--- src/rtl/am_tc_pkg.sv ---
// ---------------------------------------------------------------------------
// am_tc_pkg : shared encodings and default thresholds for the AM time-code
//             receive path.
// Revision  : 1.0
// ---------------------------------------------------------------------------
`default_nettype none

package am_tc_pkg;

    localparam int MAG_W      = 8;
    localparam int NOM_HI_MAG = 160;
    localparam int NOM_LO_MAG = 127;

    // Low-interval boundaries in sample ticks for the 0.2/0.5/0.8 s symbols.
    localparam int ZERO_MIN_TICKS = 192308;
    localparam int ZERO_MAX_TICKS = 673077;
    localparam int ONE_MAX_TICKS  = 1442308;
    localparam int MARK_MAX_TICKS = 2403846;

    typedef enum logic [1:0] {
        SYM_ZERO = 2'd0,
        SYM_ONE  = 2'd1,
        SYM_MARK = 2'd2,
        SYM_ERR  = 2'd3
    } sym_e;

    typedef enum logic [1:0] {
        ST_HUNT  = 2'd0,
        ST_HIGH  = 2'd1,
        ST_LOW   = 2'd2,
        ST_STUCK = 2'd3
    } dec_state_e;

    function automatic sym_e classify(input logic [31:0] cnt,
                                      input logic [31:0] zmin,
                                      input logic [31:0] zmax,
                                      input logic [31:0] omax);
        if (cnt < zmin)      return SYM_ERR;
        else if (cnt < zmax) return SYM_ZERO;
        else if (cnt < omax) return SYM_ONE;
        else                 return SYM_MARK;
    endfunction

endpackage

`default_nettype wire

--- src/rtl/am_env_slicer.sv ---
// ---------------------------------------------------------------------------
// am_env_slicer : hysteresis slicer for the envelope magnitude, with optional
//                 run-length deglitch (AM_DEGLITCH_EN).
// Revision      : 1.0
// ---------------------------------------------------------------------------
`default_nettype none

module am_env_slicer
    import am_tc_pkg::*;
#(
    parameter int MAG_W    = am_tc_pkg::MAG_W,
    parameter int TH_HI    = 144,
    parameter int TH_LO    = 136,
    parameter int FILT_LEN = 4
) (
    input  logic             clk,
    input  logic             areset,
    input  logic             sample_valid_i,
    input  logic [MAG_W-1:0] mag_i,
    output logic             low_o,
    output logic             low_next_o,
    output logic             chg_o
);

    localparam logic [MAG_W-1:0] c_TH_HI = MAG_W'(TH_HI);
    localparam logic [MAG_W-1:0] c_TH_LO = MAG_W'(TH_LO);

    logic low_q, low_d;
    logic w_raw_low;

    // Threshold depends on the current level: that is the hysteresis.
    always_comb begin
        w_raw_low = low_q ? (mag_i < c_TH_HI) : (mag_i < c_TH_LO);
    end

`ifdef AM_DEGLITCH_EN
    localparam int FW = $clog2(FILT_LEN + 1);

    logic [FW-1:0] agree_q, agree_d;

    always_comb begin
        low_d   = low_q;
        agree_d = agree_q;
        if (sample_valid_i) begin
            if (w_raw_low != low_q) begin
                if (agree_q == FW'(FILT_LEN - 1)) begin
                    low_d   = w_raw_low;
                    agree_d = '0;
                end else begin
                    agree_d = agree_q + 1'b1;
                end
            end else begin
                agree_d = '0;
            end
        end
    end

    always_ff @(posedge clk or posedge areset) begin
        if (areset) begin
            agree_q <= '0;
        end else begin
            agree_q <= agree_d;
        end
    end
`else
    always_comb begin
        low_d = sample_valid_i ? w_raw_low : low_q;
    end
`endif

    always_ff @(posedge clk or posedge areset) begin
        if (areset) begin
            low_q <= 1'b0;
        end else begin
            low_q <= low_d;
        end
    end

    assign low_o      = low_q;
    assign low_next_o = low_d;
    assign chg_o      = (low_d != low_q);

endmodule

`default_nettype wire

--- src/rtl/am_symbol_decoder.sv ---
// ---------------------------------------------------------------------------
// am_symbol_decoder : times low-carrier intervals and classifies them as
//                     ZERO/ONE/MARK/ERR. Optional deglitch: AM_DEGLITCH_EN.
// Revision          : 1.0
// ---------------------------------------------------------------------------
`default_nettype none

module am_symbol_decoder
    import am_tc_pkg::*;
#(
    parameter int MAG_W    = am_tc_pkg::MAG_W,
    parameter int TH_HI    = 144,
    parameter int TH_LO    = 136,
    parameter int CNT_W    = 22,
    parameter int ZERO_MIN = ZERO_MIN_TICKS,
    parameter int ZERO_MAX = ZERO_MAX_TICKS,
    parameter int ONE_MAX  = ONE_MAX_TICKS,
    parameter int MARK_MAX = MARK_MAX_TICKS,
    parameter int FILT_LEN = 4
) (
    input  logic             clk,
    input  logic             areset,
    input  logic             sample_valid,
    input  logic [MAG_W-1:0] mag,
    output logic             carrier_low,
    output logic             sym_valid,
    output logic [1:0]       sym,
    output logic [5:0]       sym_index,
    output logic             frame_sync,
    output logic [7:0]       err_cnt
);

    localparam logic [CNT_W-1:0] c_MARK_MAX = CNT_W'(MARK_MAX);

    logic w_low, w_chg;

    am_env_slicer #(
        .MAG_W    (MAG_W),
        .TH_HI    (TH_HI),
        .TH_LO    (TH_LO),
        .FILT_LEN (FILT_LEN)
    ) u_slicer (
        .clk            (clk),
        .areset         (areset),
        .sample_valid_i (sample_valid),
        .mag_i          (mag),
        .low_o          (carrier_low),
        .low_next_o     (w_low),
        .chg_o          (w_chg)
    );

    dec_state_e       state_q, state_d;
    logic [CNT_W-1:0] cnt_q, cnt_d, w_cnt_inc;
    logic             sym_valid_q, sym_valid_d;
    sym_e             sym_q, sym_d, w_class, w_emit_sym;
    logic             w_emit;
    logic [5:0]       idx_rep_q, idx_rep_d, idx_q, idx_d;
    logic             fsync_q, fsync_d;
    logic [7:0]       err_q, err_d;

    always_comb begin
        state_d     = state_q;
        cnt_d       = cnt_q;
        sym_valid_d = 1'b0;
        sym_d       = sym_q;
        idx_rep_d   = idx_rep_q;
        idx_d       = idx_q;
        fsync_d     = fsync_q;
        err_d       = err_q;
        w_emit      = 1'b0;
        w_emit_sym  = SYM_ERR;
        w_cnt_inc   = (cnt_q == '1) ? cnt_q : cnt_q + 1'b1;
        w_class     = classify(32'(cnt_q), 32'(ZERO_MIN), 32'(ZERO_MAX), 32'(ONE_MAX));

        if (sample_valid) begin
            unique case (state_q)
                ST_HUNT: begin
                    if (!w_low) state_d = ST_HIGH;
                end
                ST_HIGH: begin
                    if (w_chg) begin
                        cnt_d   = CNT_W'(1);
                        state_d = ST_LOW;
                    end
                end
                ST_LOW: begin
                    if (w_chg) begin
                        w_emit     = 1'b1;
                        w_emit_sym = w_class;
                        state_d    = ST_HIGH;
                    end else begin
                        cnt_d = w_cnt_inc;
                        // Timeout only while still low, so it never collides with a rise.
                        if (w_cnt_inc > c_MARK_MAX) begin
                            w_emit     = 1'b1;
                            w_emit_sym = SYM_ERR;
                            state_d    = ST_STUCK;
                        end
                    end
                end
                ST_STUCK: begin
                    if (!w_low) state_d = ST_HIGH;
                end
                default: state_d = ST_HUNT;
            endcase
        end

        if (w_emit) begin
            sym_valid_d = 1'b1;
            sym_d       = w_emit_sym;
            unique case (w_emit_sym)
                SYM_MARK: begin
                    idx_rep_d = 6'd0;
                    idx_d     = 6'd1;
                    fsync_d   = 1'b1;
                end
                SYM_ERR: begin
                    idx_rep_d = 6'd63;
                    idx_d     = 6'd63;
                    fsync_d   = 1'b0;
                    err_d     = (err_q == 8'hFF) ? err_q : err_q + 8'd1;
                end
                default: begin
                    idx_rep_d = idx_q;
                    idx_d     = (idx_q == 6'd63) ? idx_q : idx_q + 6'd1;
                end
            endcase
        end
    end

    always_ff @(posedge clk or posedge areset) begin
        if (areset) begin
            state_q     <= ST_HUNT;
            cnt_q       <= '0;
            sym_valid_q <= 1'b0;
            sym_q       <= SYM_ZERO;
            idx_rep_q   <= 6'd0;
            idx_q       <= 6'd0;
            fsync_q     <= 1'b0;
            err_q       <= 8'd0;
        end else begin
            state_q     <= state_d;
            cnt_q       <= cnt_d;
            sym_valid_q <= sym_valid_d;
            sym_q       <= sym_d;
            idx_rep_q   <= idx_rep_d;
            idx_q       <= idx_d;
            fsync_q     <= fsync_d;
            err_q       <= err_d;
        end
    end

    assign sym_valid  = sym_valid_q;
    assign sym        = sym_q;
    assign sym_index  = idx_rep_q;
    assign frame_sync = fsync_q;
    assign err_cnt    = err_q;

endmodule

`default_nettype wire

--- config.mk ---
export PLATFORM = asap7
export DESIGN_NAME = am_symbol_decoder
export DESIGN_NICKNAME = d
export VERILOG_FILES = /design/src/rtl/am_tc_pkg.sv /design/src/rtl/am_env_slicer.sv /design/src/rtl/am_symbol_decoder.sv
export SDC_FILE = /design/constraint.sdc
export NUM_CORES = 1
export LEC_CHECK = 0
export BUFFER_PORTS_ARGS = -buffer_cell BUFx4_ASAP7_75t_R
export CORE_ASPECT_RATIO = 0.7
export CORE_MARGIN = 1
export CORE_UTILIZATION = 35
export CORNER = BC
export CTS_BUF_LIST = BUFx8_ASAP7_75t_R
export DETAILED_ROUTE_END_ITERATION = 16
export PLACE_DENSITY = 0.57
export SYNTH_ARGS = -nofsm -noshare
export SYNTH_HDL_FRONTEND = slang
export SYNTH_HIERARCHICAL = 1
export SYNTH_MINIMUM_KEEP_SIZE = 0
export SYNTH_SLANG_ARGS = --single-unit
--- constraint.sdc ---
# times in ps, capacitances in fF
create_clock -name clk -period 480 [get_ports clk]
set_clock_uncertainty 20 [all_clocks]
set_input_delay 144 -clock clk [delete_from_list [all_inputs] [get_ports clk]]
set_output_delay 144 -clock clk [all_outputs]
set_load 10 [all_outputs]
# Word level (Yosys, flattened, before mapping)
# Cells that the tools add are included.
# totals
word_cells	68
ff_bits	49
output_inout_bits	19
input_bits	11
# op_classes
bitwise	1
muxes	26
add_sub_neg	3
n_eq_ne	14
n_reduce_logical	9
magnitude_cmp	6
# op_table
operator	count
$mux 22	3
$pmux 22 s2	1
$pmux 6 s2	2
$add 22x1->22 const B	1
$eq 22x22->1 const B	1
$gt 22x22->1 const B	1
$lt 22x18->1 const B	1
$lt 22x20->1 const B	1
$lt 22x21->1 const B	1
$mux 2	10
$lt 8x8->1 const B	2
$add 8x1->8 const B	1
$eq 2x2->1 const B	4
$eq 8x8->1 const B	1
$reduce_and 4->1	2
$mux 1	7
$add 6x1->6 const B	1
$eq 6x6->1 const B	1
$mux 6	1
$pmux 2 s3	1
$ne 2x2->1 const B	2
$reduce_and 2->1	2
$reduce_bool 2->1	2
$ne 3x1->1 const B	1
9 further kinds	9

# Longest topological paths before layout
# Gate-level depths: netlist of the first run.
# logic_depth
ltp_word	10
depth_mapped	14
ltp_nobuf	10

# By module
# The synthesis of the first run kept the hierarchy.
# modules_own_cells
module	seq_area_each_um2	area_per_inst_um2	cells_per_inst	instances
am_symbol_decoder	18.196	48.449	356	1
am_env_slicer	0.379	1.254	12	1

# Least setup slack after synthesis of the first run
# Ideal clock, no wire load.
# synth_path
path_kind	input to register
from	input port mag[5]
to	register idx_q[1]
setup_ps	15.8
path_slack_ps	79.7
path_buffers	1
arrival_ps	364.4
required_time_ps	444.2
path_stages	10
cell_sequence	OR3x1 OAI21x1 OA211x2 BUFx2 NAND2x1 OR3x1 OR2x2 OR4x1 OA211x2 OAI22x1
# synth_between
elab_chain_len	10
word_cells_on_any_way	16
classes_between	order compare (2); eq/ne (4); mux (9); reduce/logical (1)
# synth_lines
item	line	rtl
start, declared	am_symbol_decoder.sv:24	input logic [MAG_W-1:0] mag,
$lt 8x8->1	am_env_slicer.sv:33	w_raw_low = low_q ? (mag_i < c_TH_HI) : (mag_i < c_TH_LO);
$mux 1 (*)	am_env_slicer.sv:33	
$mux 1 (*)	am_env_slicer.sv:67	low_d = sample_valid_i ? w_raw_low : low_q;
$ne 1x1->1 (*)	am_env_slicer.sv:81	assign chg_o = (low_d != low_q);
named net w_chg	am_symbol_decoder.sv:35	logic w_low, w_chg;
$mux 2	am_symbol_decoder.sv:87	if (w_chg) begin
$mux 2	am_symbol_decoder.sv:76	unique case (state_q)
$mux 2	am_symbol_decoder.sv:75	if (sample_valid) begin
$eq 2x2->1	am_symbol_decoder.sv:111	unique case (w_emit_sym)
$ne 3x1->1 (no source line)	n/a	
$reduce_and 2->1 (no source line)	n/a	
end signal, assigned	am_symbol_decoder.sv:147	idx_q <= idx_d;
end, declared	am_symbol_decoder.sv:57	logic [5:0] idx_rep_q, idx_rep_d, idx_q, idx_d;
# The timed path passes the listed nets; every way through them passes the cells marked *.
# A chain may end at the register's enable or synchronous reset.

# Worst setup path in the final report of the first run
# layout_path
from	register cnt_q[19]
to	register idx_q[1]
# layout_between
elab_chain_len	10
word_cells_on_any_way	22
classes_between	add/sub (1); order compare (4); eq/ne (4); mux (12); reduce/logical (1)
# layout_lines
item	line	rtl
start, declared	am_symbol_decoder.sv:53	logic [CNT_W-1:0] cnt_q, cnt_d, w_cnt_inc;
start signal, assigned	am_symbol_decoder.sv:143	cnt_q <= cnt_d;
branches (longest 10 deep; another with $add 22x1->22)	n/a	
# Parallel ways; which one is timed is not known.

==> metrics.md, run 1 <==
| Metric | Value |
|---|---|
| Syn Std Cell Area | `between 40 and 50 um^2` |
| Max Clock Freq | `2455 MHz` |
| Nets | `440` |
| Hold path depth | `1` |
| WL/cell | `between 1.5 and 2 um` |
| Antenna Nets Post-Route | `0` |
| Reg2Reg Capture Point | `idx_q[1]$_DFFE_PP0P_` |
| FF-to-FF Start | `cnt_q[19]$_DFFE_PP0P_` |
| CP Launch Type | `register` |
| CTS tree | `done` |
| Placed wire-length estimate | `698.8 um` |
| Layout cell share with drive strength beyond 1 | `0.2535` |
| Number of port buffers | `26` |
| Final period util | `0.8488` |
| Drt drc | `0` |
| Vias in the first global route | `3065` |
| Starting density of the core | `0.3601` |
| Synth unique cells | `37` |
| Core area | `about 140 um^2` |
| Post-Syn Instances | `about 370` |
| Most frequent cells in the layout | `49 x DFFASRHQNx1, 49 x TIEHIx1, 47 x INVx1` |
| Non-Filler Instances | `502` |
| Total gr overflow | `0` |
| Synth top area share | `0.3737` |
| Clk root buf | `BUFx8` |
| M4 WL | `around 100 um` |
| Worst Path Max Fanout | `29` |
| Fin. Hold Viols | `0` |
| Synth warnings | `33` |
| Setup tns final | `0 ps` |
| Cts hold-fix bufs | `0` |
| Clk sink count | `49` |
| Worst setup EP type | `register` |
| Largest cells by area after synthesis | `DFFASRHQNx1 37%, OA21x2 4.9%, AO21x1 4.8%` |
| GRT Util Overall | `0.05888` |
| Post-CTS sizing | `0` |
| Gpl congestion | `0.5422` |
| PwrDens | `~13000 nW/um^2` |
| RSZ-0062 raised after global routing | `false` |
| Final Max Slew Viols | `0` |
| TritonRoute pass-1 iters | `3` |
| Synth area leader | `DFFASRHQNx1` |
| WL M3 | `387 um` |
| # IOs | `30` |
| Area of the multi-input gates | `26.93 um^2` |
| Cell Rows | `36` |
| Number of fill cells | `~700` |
| Vias | `around 3600` |
| Post-synthesis sequential area ratio | `0.3737` |
| Synthesized flop and latch total | `49` |
| Setup Fix Bufs, Post-CTS | `0` |
| Via-per-instance ratio | `7.211` |
| Kind of critical path | `register to register` |
| Run status | `finished clean` |
| CTS max path bufs | `2` |
| Initial DRC count | `100` |
| Htree depth | `2` |
| Worst-Skew Late Latency | `between 30 and 40 ps` |
| Worst vdd rail ir drop | `roughly 2800 uV` |
| Crit path DAT | `between 400 and 500 ps` |
| Hold Path Class | `register to register` |
| Die X | `between 15 and 20 um` |
| Headroom to the max-slew limit | `0.6274` |
| Seq. cell area | `18.57 um^2` |
| Req. time, crit path | `around 480 ps` |
| Final setup vio count | `0` |
| Synth-to-Final Area Change | `12.38%` |
| Antenna Cells | `0` |
| Die H | `approximately 12 um` |
| Crit path time final | `407.4 ps` |
| Routed length on M2 | `462 um` |
| Total power | `roughly 740 uW` |
| Clock slew at reported path FFs | `15 ps` |
| Max Cap Viol | `0` |
| DP Cell Count | `approximately 490` |
| R2r setup slk | `~73 ps` |
| Slew @ Worst Pin | `between 100 and 150 ps` |
| Die area | `about 190 um^2` |
| Pin count of the biggest net entering global routing | `between 40 and 50` |
| R2R depth | `11` |
| Num CTS Buffers | `5` |
| Static leakage | `slightly below 30 nW` |
| DRT Wirelength | `965 um` |
| Hold endpoint | `err_cnt[5]$_DFFE_PP0P_` |
| Hold path startpoint | `err_cnt[5]$_DFFE_PP0P_` |
| First-pass GRT wire length | `1523 um` |
| Post-Syn Area per Cell | `0.1351 um^2` |
==> state kept, by name, indices dropped and copies added, names as in the netlist <==
| name | flops |
|---|---|
| cnt_q | 22 |
| idx_q | 6 |
| state_q | 2 |
| sym_index | 6 |
| u_slicer/low_o | 1 |
| sym_valid | 1 |
| frame_sync | 1 |
| sym | 2 |
| err_cnt | 8 |
==> cell families (layout without fill, tap and decap cells) <==
family / count (synthesis) / in the layout / synth area share
AND/OR/NAND/NOR: 126 / 126 / 0.2467
AO/OA/AOI/OAI: 110 / 110 / 0.2555
buffers and inverters: 69 / 84 / 0.08272
flip-flops: 49 / 49 / 0.3737
XOR/XNOR: 12 / 12 / 0.03960
other: 2 / 49 / 0.001760
==> how the worst max path moves through the flow <==
stage	start	endpoint
2_1_floorplan	mag[5]	idx_q[1]$_DFFE_PP0P_
3_3_place_gp	mag[5]	idx_q[1]$_DFFE_PP0P_
3_5_place_dp	mag[5]	idx_q[1]$_DFFE_PP0P_
4_1_cts	cnt_q[19]$_DFFE_PP0P_	idx_q[1]$_DFFE_PP0P_
5_1_grt	cnt_q[19]$_DFFE_PP0P_	idx_q[2]$_DFFE_PP0P_
6_report	cnt_q[19]$_DFFE_PP0P_	idx_q[1]$_DFFE_PP0P_
==> worst max-delay path: stages, from the launching register on <==
cell	delay [ps]
DFFASRHQNx1	62
OR4x1	29
NOR2x1	27
AND3x1	39
OR4x1	34
OR4x1	27
OR5x1	38
NOR2x1	10
AOI211x1	9
BUFx3	30
OA211x2	44
OAI22x1	11
==> final cells by class <==
type / instances / area share
clock buffer: 5 / 0.01566
clock inverter: 3 / 0.003915
inverter: 46 / 0.03602
multi-input combinational: 248 / 0.4821
sequential: 49 / 0.3325
tap: 72 / 0.03759
tie: 49 / 0.03837
timing repair buffer: 30 / 0.05377
==> cell usage after synthesis, drive strengths merged <==
library cell,number
AND2,6
AND3,15
AND4,10
AND5,6
AO21,27
AO22,5
AOI21,12
AOI211,3
AOI22,2
BUF,23
DFFASRHQN,49
INV,46
NAND2,9
NAND3,1
NOR2,24
OA21,24
OA211,8
OA22,6
OA31,2
OAI21,10
OAI22,11
OR2,12
OR3,21
OR4,20
OR5,2
TIEHI,2
XNOR2,10
XOR2,2
==> metal layers <==
| layer | vias up | part of all wire | global-route usage |
|---|---|---|---|
| M1 | 1367 | - | - |
| M2 | 2052 | 0.48 | 0.1751 |
| M3 | 183 | 0.40 | 0.09102 |
| M4 | 18 | 0.10 | 0.01538 |
| M5 | 0 | 0.016 | 0.01043 |
| M6 | 0 | 0 | 0 |
| M7 | - | 0 | 0 |
==> per-stage QoR <==
stage               utilization  cell area, um^2  hold WS (ps)  setup slack (ps)
floorplan                     -            51.76         20.36             79.75
global placement         0.3967            54.76         22.74             67.06
detailed placement       0.3967            54.76         23.25             64.35
CTS                      0.4046            55.86         23.47             76.93
global route             0.4046            55.86         24.38             60.16
finish                   0.4046            55.86         23.04             72.59
==> where the power goes <==
group          switching (mW)  internal [mW]
Clock                  0.0547         0.0505
Sequential             0.0623          0.201
Combinational           0.214          0.160
Total                   0.331          0.412
(Power assumes the default switching activity.)
==> inputs of run 2 (changes only) <==
==> constraint.sdc (replaced) <==
# times in ps, capacitances in fF
create_clock -name clk -period 410 [get_ports clk]
set_clock_uncertainty 20 [all_clocks]
set_input_delay 123 -clock clk [delete_from_list [all_inputs] [get_ports clk]]
set_output_delay 123 -clock clk [all_outputs]
set_load 10 [all_outputs]
==> run 2 against run 1 <==
  * Cell count increased by 2.8%
  * Non-clock buffer count increased by 14
  * Die area unchanged
  * Hold slack improved by 0.79 ps
  * Clock-buffer cell count unchanged
  * First-iteration DRC count increased by 3.0%
  * Combinational power increased by 23%
  * Critical path depth unchanged
  * Setup slack got worse by 50 ps
  * Critical path type unchanged
  * Largest power group unchanged
==> metrics.md, run 2 (synthesis gave the netlist of run 1 again) <==
| Metric | Value |
|---|---|
| Run status | `finished clean` |
| Antenna Cells | `0` |
| Number of fill cells | `between 700 and 800` |
| Synth-to-Final Area Change | `15.22%` |
| Core area | `~140 um^2` |
| Num CTS Buffers | `5` |
| Initial DRC count | `about 100` |
| Total gr overflow | `0` |
| Placed wire-length estimate | `748.2 um` |
| Via-per-instance ratio | `just over 7` |
| Placed instance area | `~56 um^2` |
| Total power | `887.9 uW` |
| Setup Fix Bufs, Post-CTS | `0` |
| Clk sink count | `49` |
| Worst setup EP type | `register` |
| Kind of critical path | `register to register` |
| Clk root buf | `BUFx8` |
| Vias in the first global route | `~3200` |
| Crit path DAT | `~400 ps` |
| CTS max path bufs | `2` |
| WL M3 | `roughly 430 um` |
| Headroom to the max-slew limit | `0.7236` |
| Setup ws final | `between 20 and 25 ps` |
| FF-to-FF Start | `cnt_q[13]$_DFFE_PP0P_` |
| Max Clock Freq | `between 2000 and 3000 MHz` |
| Final setup vio count | `0` |
| Pin count of the biggest net entering global routing | `49` |
| Finished Core Util | `0.4149` |
| Max Cap Viol | `0` |
| Post-Place Setup Slack | `between 30 and 40 ps` |
| Antenna Nets Post-Route | `0` |
| Worst Path Max Fanout | `29` |
| Hold path startpoint | `err_cnt[5]$_DFFE_PP0P_` |
| CTS tree | `done` |
| Layout cell share with drive strength beyond 1 | `0.2793` |
| Req. time, crit path | `between 400 and 500 ps` |
| Slew @ Worst Pin | `88.46 ps` |
| Worst-Skew Late Latency | `roughly 39 ps` |
| Final Max Slew Viols | `0` |
| Clock slew at reported path FFs | `between 15 and 20 ps` |
| Die H | `roughly 12 um` |
| Routed length on M2 | `approximately 500 um` |
| Vias | `approximately 3700` |
| Most flop-heavy register | `cnt_q` |
| Gpl congestion | `between 0.5 and 0.6` |
| PwrDens | `roughly 16000 nW/um^2` |
| Static leakage | `31.80 nW` |
| Worst vdd rail ir drop | `3555 uV` |
| Cell Rows | `36` |
| Starting density of the core | `0.3601` |
| Post-CTS sizing | `0` |
| CP Launch Type | `register` |
| Htree depth | `2` |
| M4 WL | `91 um` |
| Die area | `slightly below 200 um^2` |
| DRT Wirelength | `approximately 1000 um` |
| Most frequent cells in the layout | `49 x DFFASRHQNx1, 49 x TIEHIx1, 46 x INVx1` |
| Setup tns final | `0 ps` |
| Hold Path Class | `register to register` |
| Crit path launch | `cnt_q[13]$_DFFE_PP0P_` |
| Crit path time final | `~390 ps` |
| Die X | `about 16 um` |
| GRT Util Overall | `0.06401` |
| Cell area after layout | `57.27 um^2` |
| Nets | `about 450` |
| Final period util | `0.9439` |
| RSZ-0062 raised after global routing | `false` |
| Largest register FFs | `22` |
| WL/cell | `approximately 2.0 um` |
| Number of port buffers | `26` |
| # IOs | `30` |
| Drt drc | `0` |
| First-pass GRT wire length | `roughly 1600 um` |
| Fin. Hold Viols | `0` |
| Cts hold-fix bufs | `0` |
| TritonRoute pass-1 iters | `4` |
## run 2: cell count changes in the layout (fill, tap and decap cells not counted)
| cell | previous run | this run |
|---|---|---|
| BUFx3 | 4 | 16 |
| BUFx6f | 0 | 2 |
| INVx5 | 0 | 2 |
| INVx1 | 47 | 46 |
| INVx4 | 2 | 1 |
## run 2: worst paths after layout
check	endpoint	slack [ps]	depth (start not counted)
max	idx_q[4]$_DFFE_PP0P_	23	11
min	err_cnt[5]$_DFFE_PP0P_	24	1
max reg2reg	idx_q[4]$_DFFE_PP0P_	23	11
min reg2reg	err_cnt[5]$_DFFE_PP0P_	24	1
max in group asynchronous	cnt_q[20]$_DFFE_PP0P_	252	3
min in group asynchronous	u_slicer/low_o$_DFF_PP0_	65	2
## run 2: layout make-up
| type | instances | area [um^2] | share of cell area |
|---|---|---|---|
| flip-flops and latches | 49 | 18.57 | 0.3243 |
| well taps | 72 | 2.100 | 0.03666 |
| inverters | 46 | 2.012 | 0.03513 |
| clock inverters | 3 | 0.2916 | 0.005092 |
| clock buffers | 5 | 0.8748 | 0.01527 |
| multi-input cells | 248 | 26.93 | 0.4702 |
| repair buffers | 44 | 4.345 | 0.07587 |
| tie cells | 49 | 2.143 | 0.03742 |
## run 2: worst max-delay path, cell delays in order (launching register included)
cell         delay, ps
DFFASRHQNx1         60
OR4x1               42
NOR2x2              21
AOI211x1            32
AND4x2              31
XOR2x1              23
OR4x1               27
OA22x2              22
AOI211x1            14
BUFx6f              22
AND5x1              33
OR4x2               14
## run 2: through the flow
step / instances / hold WS [ps]
floorplan: 415 / 20.36
finish: 516 / 23.83
global placement: 508 / 22.77
global route: 516 / 25.84
CTS: 516 / 23.65
detailed placement: 508 / 23.41
## run 2: power breakdown
part	switching, mW	internal [mW]	leakage (nW)
Sequential	0.0627	0.235	5.56
Clock	0.0699	0.0611	0.989
Combinational	0.264	0.196	25.3
Total	0.397	0.491	31.8
## run 2: routing by layer
layer | share of wire | up-vias | GRT usage
M4 | 0.089 | 16 | 0.01538
M7 | 0 | - | 0
M2 | 0.48 | 2051 | 0.1861
M1 | - | 1396 | -
M5 | 0.011 | 0 | 0.01126
M3 | 0.42 | 196 | 0.1037
M6 | 0 | 0 | 0
==> inputs of run 3 (changes only) <==
--- a/config.mk
+++ b/config.mk
@@ -5,14 +5,14 @@
 export SDC_FILE = /design/constraint.sdc
 export NUM_CORES = 1
 export LEC_CHECK = 0
-export BUFFER_PORTS_ARGS = -buffer_cell BUFx4_ASAP7_75t_R
 export CORE_ASPECT_RATIO = 0.7
 export CORE_MARGIN = 1
 export CORE_UTILIZATION = 35
 export CORNER = BC
 export CTS_BUF_LIST = BUFx8_ASAP7_75t_R
 export DETAILED_ROUTE_END_ITERATION = 16
-export PLACE_DENSITY = 0.57
+export DONT_BUFFER_PORTS = 1
+export PLACE_DENSITY = 0.55
 export SYNTH_ARGS = -nofsm -noshare
 export SYNTH_HDL_FRONTEND = slang
 export SYNTH_HIERARCHICAL = 1
==> run 3 against run 2 <==
  * Clock power shrank 5%
  * Register-to-register slack better by 4 ps
  * Largest cell class unchanged
  * Critical endpoint is now err_cnt[5]$_DFFE_PP0P_
  * Sequential share of layout area grew 1.7 points
  * Routed wire length is 2.9% lower
  * Largest power group unchanged
  * Utilization is 2.0 points lower
  * Combinational power fell by 12%
  * Via count down 1.2%
  * Critical path depth unchanged
  * Maximum frequency increased by 1.1%
  * Sequential power barely moved
  * Cell count fell by 5.0%
  * First-iteration DRC count decreased by 15%
==> metrics.md, run 3 (synthesis gave the netlist of run 1 again) <==
| Metric | Value |
|---|---|
| GRT Util Overall | `0.06117` |
| Antenna Nets Post-Route | `0` |
| Clk root buf | `BUFx8` |
| Area of the multi-input gates | `about 27 um^2` |
| Gpl congestion | `around 0.54` |
| Headroom to the max-slew limit | `0.5952` |
| Finished Core Util | `0.3947` |
| Fin. Hold Viols | `0` |
| Layout cell share with drive strength beyond 1 | `0.2321` |
| Pin count of the biggest net entering global routing | `49` |
| Placed wire-length estimate | `724.8 um` |
| Slew @ Worst Pin | `roughly 130 ps` |
| Final setup vio count | `0` |
| Static leakage | `approximately 29 nW` |
| Final Max Slew Viols | `0` |
| CTS tree | `done` |
| WL/cell | `between 2 and 2.5 um` |
| Setup tns final | `0 ps` |
| Max Clock Freq | `about 2600 MHz` |
| Die X | `between 15 and 20 um` |
| M4 WL | `102 um` |
| Final period util | `0.9341` |
| TritonRoute pass-1 iters | `4` |
| R2r setup slk | `between 20 and 30 ps` |
| Max incr delay on CP | `roughly 62 ps` |
| Setup Fix Bufs, Post-CTS | `0` |
| Slowest library cell on the worst path | `DFFASRHQNx1` |
| Number of fill cells | `slightly below 700` |
| Crit path time final | `about 380 ps` |
| PwrDens | `15100 nW/um^2` |
| Nets | `between 400 and 500` |
| DRT Wirelength | `between 900 and 1000 um` |
| Hold Path Class | `register to register` |
| Hold path depth | `1` |
| Clock slew at reported path FFs | `between 10 and 15 ps` |
| Req. time, crit path | `between 400 and 500 ps` |
| Synth-to-Final Area Change | `9.622%` |
| Max Cap Viol | `0` |
| Most frequent cells in the layout | `49 x DFFASRHQNx1, 49 x TIEHIx1, 47 x INVx1` |
| Vias | `3616` |
| Initial DRC count | `88` |
| First-pass GRT wire length | `1564 um` |
| Most flop-heavy register | `cnt_q` |
| Seq. cell area | `between 15 and 20 um^2` |
| Setup ws final | `between 20 and 30 ps` |
| Drt drc | `0` |
| CTS max path bufs | `2` |
| Via-per-instance ratio | `7.380` |
| Die H | `11.97 um` |
| Largest register FFs | `22` |
| Htree depth | `2` |
| Cell Rows | `36` |
| Core area | `around 140 um^2` |
| # IOs | `30` |
| Worst-Skew Late Latency | `just under 40 ps` |
| Post-CTS sizing | `0` |
| RSZ-0062 raised after global routing | `false` |
| Starting density of the core | `0.3601` |
| Cts hold-fix bufs | `0` |
| CP Launch Type | `register` |
| Routed length on M2 | `around 480 um` |
| Worst Path Max Fanout | `29` |
| R2R depth | `11` |
| Number of port buffers | `0` |
| Crit path DAT | `a little under 400 ps` |
| Die area | `about 190 um^2` |
| Vias in the first global route | `~3000` |
| Kind of critical path | `register to register` |
| Num CTS Buffers | `5` |
| Antenna Cells | `0` |
| Post-Place Setup Slack | `approximately 31 ps` |
| CP Cell Sequence | `OR3x1, OR5x1, AOI211x1, XOR2x1, AND2x2, AND5x2, AOI21x1, AOI211x1, BUFx6f, AND5x2, XNOR2x1` |
| Total gr overflow | `0` |
| Worst vdd rail ir drop | `roughly 3200 uV` |
| WL M3 | `roughly 400 um` |
| Worst setup EP type | `register` |
| Clk sink count | `roughly 50` |
| Run status | `finished clean` |
run 3: cell count changes in the layout (fill, tap and decap cells not counted):
| cell | change |
|---|---|
| INVx1 | +1 |
| BUFx3 | +1 |
| BUFx4 | -26 |
| INVx5 | -2 |
| BUFx6f | -1 |
| INVx4 | +1 |
run 3: metal layers:
layer	up-vias	track usage	share of wire
M1	1345	-	-
M2	2048	0.1843	0.48
M3	208	0.09349	0.40
M4	15	0.01598	0.10
M5	0	0.009804	0.013
M6	0	0	0
M7	-	0	0
run 3: power breakdown:
group          total [mW]  internal [mW]  switching (mW)
clock network       0.124         0.0591          0.0646
registers           0.296          0.235          0.0610
logic               0.403          0.148           0.255
run 3: worst max-delay path, delay by kind of cell, from the launching register on:
family	cells	cell delay, ps
and+or+nand+nor	5	172
DFF	1	62
buffers and inverters	1	22
xor gates and xnor gates	2	41
AOI/OAI and AO/OA	3	44
run 3: cell type report:
type | count | share of cell area
repair buffers | 18 | 0.02997
multi-input cells | 248 | 0.4942
clock inverters | 3 | 0.004014
flip-flops and latches | 49 | 0.3409
clock buffers | 5 | 0.01606
well taps | 72 | 0.03853
tie cells | 49 | 0.03934
inverters | 46 | 0.03693
run 3: worst paths after layout:
path / startpoint / endpoint
max: cnt_q[0]$_DFFE_PP0P_ / err_cnt[5]$_DFFE_PP0P_
min: err_cnt[5]$_DFFE_PP0P_ / err_cnt[5]$_DFFE_PP0P_
max reg2reg: cnt_q[0]$_DFFE_PP0P_ / err_cnt[5]$_DFFE_PP0P_
min reg2reg: err_cnt[5]$_DFFE_PP0P_ / err_cnt[5]$_DFFE_PP0P_
max in group asynchronous: areset / cnt_q[11]$_DFFE_PP0P_
min in group asynchronous: areset / u_slicer/low_o$_DFF_PP0_
run 3: metrics by stage:
step	power, mW	area (um^2)	std cells	hold WS (ps)
2_1_floorplan	0.6774	51.76	415	20.36
3_5_place_dp	0.7040	53.39	482	23.07
5_1_grt	0.8506	54.49	490	25.91
3_3_place_gp	0.7020	53.39	482	22.54
6_report	0.8226	54.49	490	23.70
4_1_cts	0.8271	54.49	490	23.28
